$ cat src/rtl/exc_pkg.sv
// Shared types and constants for the exception controller: FSM state encoding,
// EStatus cause codes and the default handler entry address.
package exc_pkg;

   typedef enum logic [2:0] {
      NORMAL,
      TAKE,
      HANDLER,
      RETURN,
      FAULT
   } state_t;

   localparam logic [3:0] ESTAT_NONE  = 4'b0000;
   localparam logic [3:0] ESTAT_IRQ   = 4'b0001;
   localparam logic [3:0] ESTAT_INVOP = 4'b0010;

   localparam logic [63:0] EXC_VECTOR_DEFAULT = 64'h0000_0000_0000_00D8;

endpackage

$ cat src/rtl/irq_sync.sv
// External interrupt front end: synchroniser, rising-edge detector and
// pending latch with set-over-clear priority.
module irq_sync #(
   parameter int unsigned SYNC_STAGES = 2
) (
   input  logic clk,
   input  logic reset,
   input  logic irq_in,
   input  logic ack,
   output logic irq_pending
);

   logic [SYNC_STAGES-1:0] sync_chain;
   logic                   sync_q;
   logic                   sync_qq;
   logic                   rise;
   logic                   pending_d;

   // Detector compares two flops behind the synchroniser, giving the
   // SYNC_STAGES+2 edge latency from irq_in to irq_pending.
   assign rise = sync_q & ~sync_qq;

   always_comb begin
      pending_d = irq_pending;
      if (ack) begin
         pending_d = 1'b0;
      end
      if (rise) begin
         pending_d = 1'b1;
      end
   end

   always_ff @(posedge clk or negedge reset) begin
      if (!reset) begin
         sync_chain  <= '0;
         sync_q      <= 1'b0;
         sync_qq     <= 1'b0;
         irq_pending <= 1'b0;
      end else begin
         sync_chain  <= {sync_chain[SYNC_STAGES-2:0], irq_in};
         sync_q      <= sync_chain[SYNC_STAGES-1];
         sync_qq     <= sync_q;
         irq_pending <= pending_d;
      end
   end

endmodule

$ cat src/rtl/exc_ctrl.sv
// Exception controller: turns decoder Exc/ERet into PC redirects and flushes,
// holds ELR/ESR, and gates the external interrupt while a handler runs.
module exc_ctrl
   import exc_pkg::*;
#(
   parameter int unsigned   DW          = 64,
   parameter logic [DW-1:0] EXC_VECTOR  = DW'(EXC_VECTOR_DEFAULT),
   parameter int unsigned   SYNC_STAGES = 2
) (
   input  logic          clk,
   input  logic          reset,
   input  logic          irq_in,
   output logic          ExtIRQ,
   output logic          ExtIAck,
   input  logic          Exc,
   input  logic [3:0]    EStatus,
   input  logic          ERet,
   input  logic [DW-1:0] PC_E,
   input  logic          sysreg_sel,
   output logic [DW-1:0] sysreg_rdata,
   output logic          redirect,
   output logic [DW-1:0] redirect_pc,
   output logic          flush,
   output logic          in_handler,
   output logic          halted
);

   state_t          state_q, state_d;
   logic [DW-1:0]   elr_q;
   logic [DW-1:0]   esr_q;
   logic            save_exc;
   logic            irq_pending;

   // Ack only from NORMAL, so an IRQ cause seen inside a handler never clears pending.
   assign ExtIAck = (state_q == NORMAL) & Exc & (EStatus == ESTAT_IRQ);

   irq_sync #(
      .SYNC_STAGES(SYNC_STAGES)
   ) u_irq_sync (
      .clk        (clk),
      .reset      (reset),
      .irq_in     (irq_in),
      .ack        (ExtIAck),
      .irq_pending(irq_pending)
   );

   always_comb begin
      state_d  = state_q;
      save_exc = 1'b0;
      unique case (state_q)
         NORMAL: begin
            if (Exc) begin
               state_d  = TAKE;
               save_exc = 1'b1;
            end
         end
         TAKE:    state_d = HANDLER;
         HANDLER: begin
            if (Exc && (EStatus == ESTAT_INVOP)) begin
               state_d = FAULT;
            end else if (ERet) begin
               state_d = RETURN;
            end
         end
         RETURN:  state_d = NORMAL;
         FAULT:   state_d = FAULT;
         default: state_d = NORMAL;
      endcase
   end

   always_ff @(posedge clk or negedge reset) begin
      if (!reset) begin
         state_q <= NORMAL;
         elr_q   <= '0;
         esr_q   <= '0;
      end else begin
         state_q <= state_d;
         if (save_exc) begin
            elr_q <= PC_E;
            esr_q <= {{(DW-4){1'b0}}, EStatus};
         end
      end
   end

   always_comb begin
      redirect    = 1'b0;
      redirect_pc = '0;
      in_handler  = 1'b0;
      halted      = 1'b0;
      unique case (state_q)
         TAKE: begin
            redirect    = 1'b1;
            redirect_pc = EXC_VECTOR;
         end
         HANDLER: in_handler = 1'b1;
         RETURN: begin
            redirect    = 1'b1;
            redirect_pc = elr_q;
         end
         FAULT: begin
            redirect    = 1'b1;
            redirect_pc = EXC_VECTOR;
            halted      = 1'b1;
         end
         default: ;
      endcase
   end

   assign flush        = redirect;
   assign ExtIRQ       = irq_pending & (state_q == NORMAL);
   assign sysreg_rdata = sysreg_sel ? esr_q : elr_q;

endmodule
$ cat config.mk
export PLATFORM = asap7
export DESIGN_NAME = exc_ctrl
export DESIGN_NICKNAME = d
export VERILOG_FILES = /design/src/rtl/exc_pkg.sv /design/src/rtl/irq_sync.sv /design/src/rtl/exc_ctrl.sv
export SDC_FILE = /design/constraint.sdc
export NUM_CORES = 1
export LEC_CHECK = 0
export BUFFER_PORTS_ARGS = -buffer_cell BUFx2_ASAP7_75t_R
export CAP_MARGIN = 20
export CELL_PAD_IN_SITES_DETAIL_PLACEMENT = 1
export CELL_PAD_IN_SITES_GLOBAL_PLACEMENT = 1
export CORE_MARGIN = 1
export CORE_UTILIZATION = 40
export CORNER = WC
export DETAILED_ROUTE_END_ITERATION = 16
export PLACE_DENSITY_LB_ADDON = 0.1
export SYNTH_ARGS = -nofsm -noshare
export SYNTH_HDL_FRONTEND = slang
export SYNTH_SLANG_ARGS = --single-unit
$ cat constraint.sdc
# times in ps, capacitances in fF
create_clock -name clk -period 935 [get_ports clk]
set_clock_uncertainty 10 [all_clocks]
set_input_delay 46.75 -clock clk [delete_from_list [all_inputs] [get_ports clk]]
set_output_delay 46.75 -clock clk [all_outputs]
set_load 3 [all_outputs]
Word-level counts from Yosys, hierarchy flattened
Cells that the tools add are included.
{ "op_classes": {"n_eq_ne": 8, "n_reduce_logical": 6, "bitwise_logic": 5, "n_mux": 13} }
{ "op_table": {"columns": ["op", "n"], "rows": [
  ["64-bit one-hot mux with 2 select lines", 1],
  ["64-bit 2-to-1 mux", 1],
  ["3-bit one-hot mux with 4 select lines", 1],
  ["3-bit 2-to-1 mux", 3],
  ["1-bit 2-to-1 mux", 7],
  ["3-bit by 2-bit == test with 1-bit output, second input constant", 2],
  ["1-bit AND", 4],
  ["4-bit by 1-bit == test with 1-bit output, second input constant", 1],
  ["4-bit by 2-bit == test with 1-bit output, second input constant", 1],
  ["3-bit by 1-bit == test with 1-bit output, second input constant", 1],
  ["3-bit == test, second input constant", 1],
  ["3-bit logical NOT", 1],
  ["3-bit inequality test, second input constant", 1],
  ["3-bit OR reduction", 1],
  ["2-bit inequality test, second input constant", 1],
  ["2-bit AND reduction", 1],
  ["2-bit nonzero test", 1],
  ["2-bit OR reduction", 1],
  ["1-bit logical AND", 1],
  ["1-bit inverter", 1]
]} }
{ "totals": {"regBits": 76, "in_bits": 74, "word_cells": 39, "output_inout_bits": 134} }

Logic depth before layout (Yosys ltp)
{ "depth": {"ltp_word": 5, "mapped_depth": 5} }

Hierarchy
From an unflattened synthesis, not the netlist that was laid out.
{ "hier_totals": {"hier_cells": 416, "area_unflattened_um2": 58.524} }
{ "modules_own_cells": {"columns": ["module", "cells_per_inst", "n_inst", "area_per_inst_um2"], "rows": [
  ["exc_ctrl", 404, 1, 56.191],
  ["irq_sync", 12, 1, 2.333]
]} }

Least setup slack after synthesis
OpenSTA, ideal clock, no wires.
{ "synth_path": {"path_type": "flip-flop to output port", "startpoint": "reg state_q[2]", "endpoint": "out redirect", "path_stages_with_launch": 6, "arrival_time_ps": 316.7, "path_slack_ps": 561.6, "required_time_ps": 878.2, "path_cell_list": "DFFASRHQNx1 -> INVx1 -> OR3x1 -> BUFx3 -> NAND2x1 -> BUFx2"} }
{ "synth_via": {"elab_chain_len": 3, "word_cells_on_any_way": 5} }
{ "synth_lines": {"columns": ["element", "line", "rtl"], "rows": [
  ["start: declaration", "exc_ctrl.sv:28", "state_t state_q, state_d;"],
  ["start signal: assignment", "exc_ctrl.sv:77", "state_q <= state_d;"],
  ["3-bit == test (tied with other cells)", "exc_ctrl.sv:90", "unique case (state_q)"],
  ["3-bit OR reduction (no source line) (*)", null, null],
  ["1-bit 2-to-1 mux (*)", "exc_ctrl.sv:90", null],
  ["end: declaration", "exc_ctrl.sv:21", "output logic redirect,"]
]} }
Mark *: on every way between the ends. The rest lies on a longest branch, timed or not.

Worst setup path in the final report
{ "layout_path": {"startpoint": "reg state_q[2]", "endpoint": "out redirect_pc[41]"} }
{ "layout_via": {"elab_chain_len": 3, "word_cells_on_any_way": 5} }
{ "layout_lines": {"columns": ["element", "line", "rtl"], "rows": [
  ["3-bit == test / 3-bit by 1-bit == test with 1-bit output (equally long branches)", "exc_ctrl.sv:90", null],
  ["2-bit OR reduction (no source line)", null, null],
  ["64-bit one-hot mux with 2 select lines (*)", "exc_ctrl.sv:90", null],
  ["end: declaration", "exc_ctrl.sv:22", "output logic [DW-1:0] redirect_pc,"]
]} }
Marks and branches as above.

==> impl_metrics.json <==
{
  "viasPerCell": 5.83,
  "critPathCaptureType": "output pin",
  "diodes": 0,
  "start_util": 0.404,
  "rr_worst_depth": 4,
  "drv_slew": 0,
  "clock_latency_ps": 90,
  "postSynthCellCount": 415,
  "finalHoldViolations": 0,
  "grt_max_degree": 81,
  "fp.dieW_um": 14.2,
  "cts_made_buffers": 9,
  "r2r_slack_ps": 414,
  "yosysSeqAreaShare": 0.481,
  "grt_setup_unrepaired": "false",
  "whs_path_depth": 3,
  "rows": 45,
  "postRouteAntennaNets": 0,
  "grt_usage": 0.0985,
  "clockBufferDepth": 2,
  "grt_pass1_wl_um": 2530,
  "syn_area_um2": 59.9,
  "p_sw_mw": 0.182,
  "numPortBuffers": 207,
  "power.density_nw_per_um2": 4950,
  "nNetsFinal": 891,
  "hold_end": "state_q[2]",
  "vias": 5310,
  "gr-total-overflow": 0,
  "p_seq_frac": 0.381,
  "worstPathMaxFanout": 26,
  "wl_m4_um": 173,
  "crit_type": "reg -> out",
  "relSlewSlack": 0.236,
  "routed_wirelength_um": 1720,
  "cts-root-buf": "BUFx4",
  "drc": 0,
  "vdd_ir_drop_max_v": 0.00145,
  "h-tree-depth": 3,
  "place_congestion": 0.541,
  "switching_share": 0.412,
  "cts.sinks": 76,
  "ioPinCount": 208,
  "required_ps": 878,
  "dp_cells": 760,
  "core_area_um2": 148,
  "drv_cap": 0,
  "die_area_um2": 203,
  "r2r_start": "state_q[0]",
  "yosysUniqueCellTypes": 23,
  "hold_start": "Exc",
  "leakage_nw": 973,
  "tightestPinTransition_ps": 244,
  "routed-wl-m3_um": 865,
  "clkPwrFrac": 0.121,
  "syn_to_final_growth_pct": 49.2,
  "m2_length_um": 569,
  "tns_ps": 0,
  "yosysWarnings": 1,
  "status": "finished, final reports clean",
  "final_layout_size_suffix_gt1_frac": 0.524,
  "syn_avg_cell_area_um2": 0.144,
  "wl_per_cell_um": 1.88,
  "pwr-share-comb": 0.498,
  "finalCritPeriodShare": 0.608,
  "ctsResizeCount": 0,
  "grt_pass1_vias": 5253,
  "hold_path.class": "in -> reg",
  "setup_viol": 0,
  "cp-start-kind": "flop",
  "reg2reg_to": "elr_q[30]",
  "clock.fmax_ghz": 1.76,
  "layout.cells.non_filler": 911,
  "drt_iter0_markers": 165,
  "die_y_um": 14.2,
  "ys_seq_elements": 76,
  "p_int_mw": 0.259,
  "drtPass1Iterations": 2,
  "cp.arrival_ps": 512,
  "cts_tree": "done",
  "clkTransAtPathRegs_ps": 33,
  "dp_hpwl_um": 1130,
  "min_period_ps": 569
}
[power groups by stage]
stage	clock network, mW	registers, mW	logic (mW)
after detailed placement	0	0.170	0.211
after floorplan	0	0.164	0.173
final	0.0533	0.168	0.220
after CTS	0.0541	0.168	0.218
after global routing	0.0570	0.172	0.231
after global placement	0	0.169	0.207
[per-layer routing]
| metal | global-route usage | vias to the layer above | share of wire |
|---|---|---|---|
| M6 | 0 | 0 | 0 |
| M5 | 0.0427 | 0 | 0.062 |
| M4 | 0.0351 | 140 | 0.10 |
| M3 | 0.205 | 331 | 0.50 |
| M1 | - | 2020 | - |
| M2 | 0.200 | 2819 | 0.33 |
| M7 | 0 | - | 0 |
[stage by stage]
step / power, mW / util / instance area [µm²] / setup slack, ps / hold slack, ps
after floorplan: 0.336 / - / 63.1 / 562 / 8.50
after global placement: 0.376 / 0.523 / 77.5 / 444 / 43.6
after detailed placement: 0.381 / 0.523 / 77.5 / 430 / 44.7
after CTS: 0.440 / 0.586 / 86.9 / 369 / 0.00341
after global routing: 0.460 / 0.602 / 89.3 / 341 / 0.142
final: 0.442 / 0.602 / 89.3 / 366 / 5.40
[cell families (layout without fill, tap and decap cells)]
kind of cell           after synthesis  count (layout)  synth area share
XOR/XNOR                             1               1           0.00268
buffers and inverters               51             382            0.0787
flip-flops                          76              76             0.481
AND/OR/NAND/NOR                    206             206             0.303
other                                1              76          0.000731
AO/OA/AOI/OAI                       80              80             0.134
[how the worst max path moves through the flow]
stage | start | end | slack (ps) | cells past startpoint
floorplan | state_q[2] | redirect | 562 | 5
global placement | state_q[0] | elr_q[25] | 444 | 3
detailed placement | state_q[0] | elr_q[24] | 430 | 4
CTS | state_q[2] | redirect_pc[41] | 369 | 5
global route | state_q[2] | redirect_pc[35] | 341 | 5
finish | state_q[2] | redirect_pc[41] | 366 | 5
[state kept, by name (all words and copies together), names as in the netlist]
name and cells:
u_irq_sync.sync_chain 2, u_irq_sync.sync_q 1, u_irq_sync.irq_pending 1, u_irq_sync.sync_qq 1
state_q 3, esr_q 4, elr_q 64
[final cells by class]
type / count / area, µm²
Fill cell: 1236 / 59.0
Sequential cell: 76 / 28.8
Multi-Input combinational cell: 287 / 26.3
Timing Repair Buffer: 349 / 25.6
Tie cell: 76 / 3.32
Tap cell: 90 / 2.62
Clock buffer: 15 / 1.90
Inverter: 18 / 0.787
[worst max-delay path, cell delays in order, from the launching register on]
cell and delay, ps:
DFFASRHQNx1 124, INVx1 33, OR3x1 34, BUFx2 111, NOR2x1 49, BUFx2 49
[what timing repair did]
action                                 CTS  global route
hold buffers                           103            33
setup endpoints to repair                0             0
setup buffers                            0             0
endpoints found under the hold margin  114            33
[Yosys cell counts (all sizes together)]
cell       number  area, µm²
AND2            5      0.437
AND3            4      0.350
AND4            3      0.321
AO21           67       6.58
AO32            1      0.117
BUF            33       3.92
DFFASRHQN      76       28.8
INV            18      0.787
NAND2           7      0.612
NOR2          182       15.9
OA21            7      0.714
OAI21           4      0.467
OAI22           1      0.146
OR2             3      0.262
OR3             1     0.0875
OR5             1      0.117
TIEHI           1     0.0437
XOR2            1      0.160
[placed cells by master (no fill, tap or decap), types with 2 or more instances in the layout]
cell         synthesis  routed
BUFx4                0      10
BUFx5                0       2
AO21x1              18      18
BUFx2               13     346
NOR2x1             182     182
AND3x1               4       4
DFFASRHQNx1         76      76
INVx1               18      18
AND2x2               5       5
OR2x2                3       3
OA21x2               7       7
TIEHIx1              1      76
NAND2x1              7       7
BUFx8                0       4
AO21x2              49      49
AND4x1               2       2
OAI21x1              4       4
Note: power is estimated with default switching activity, not from simulation.
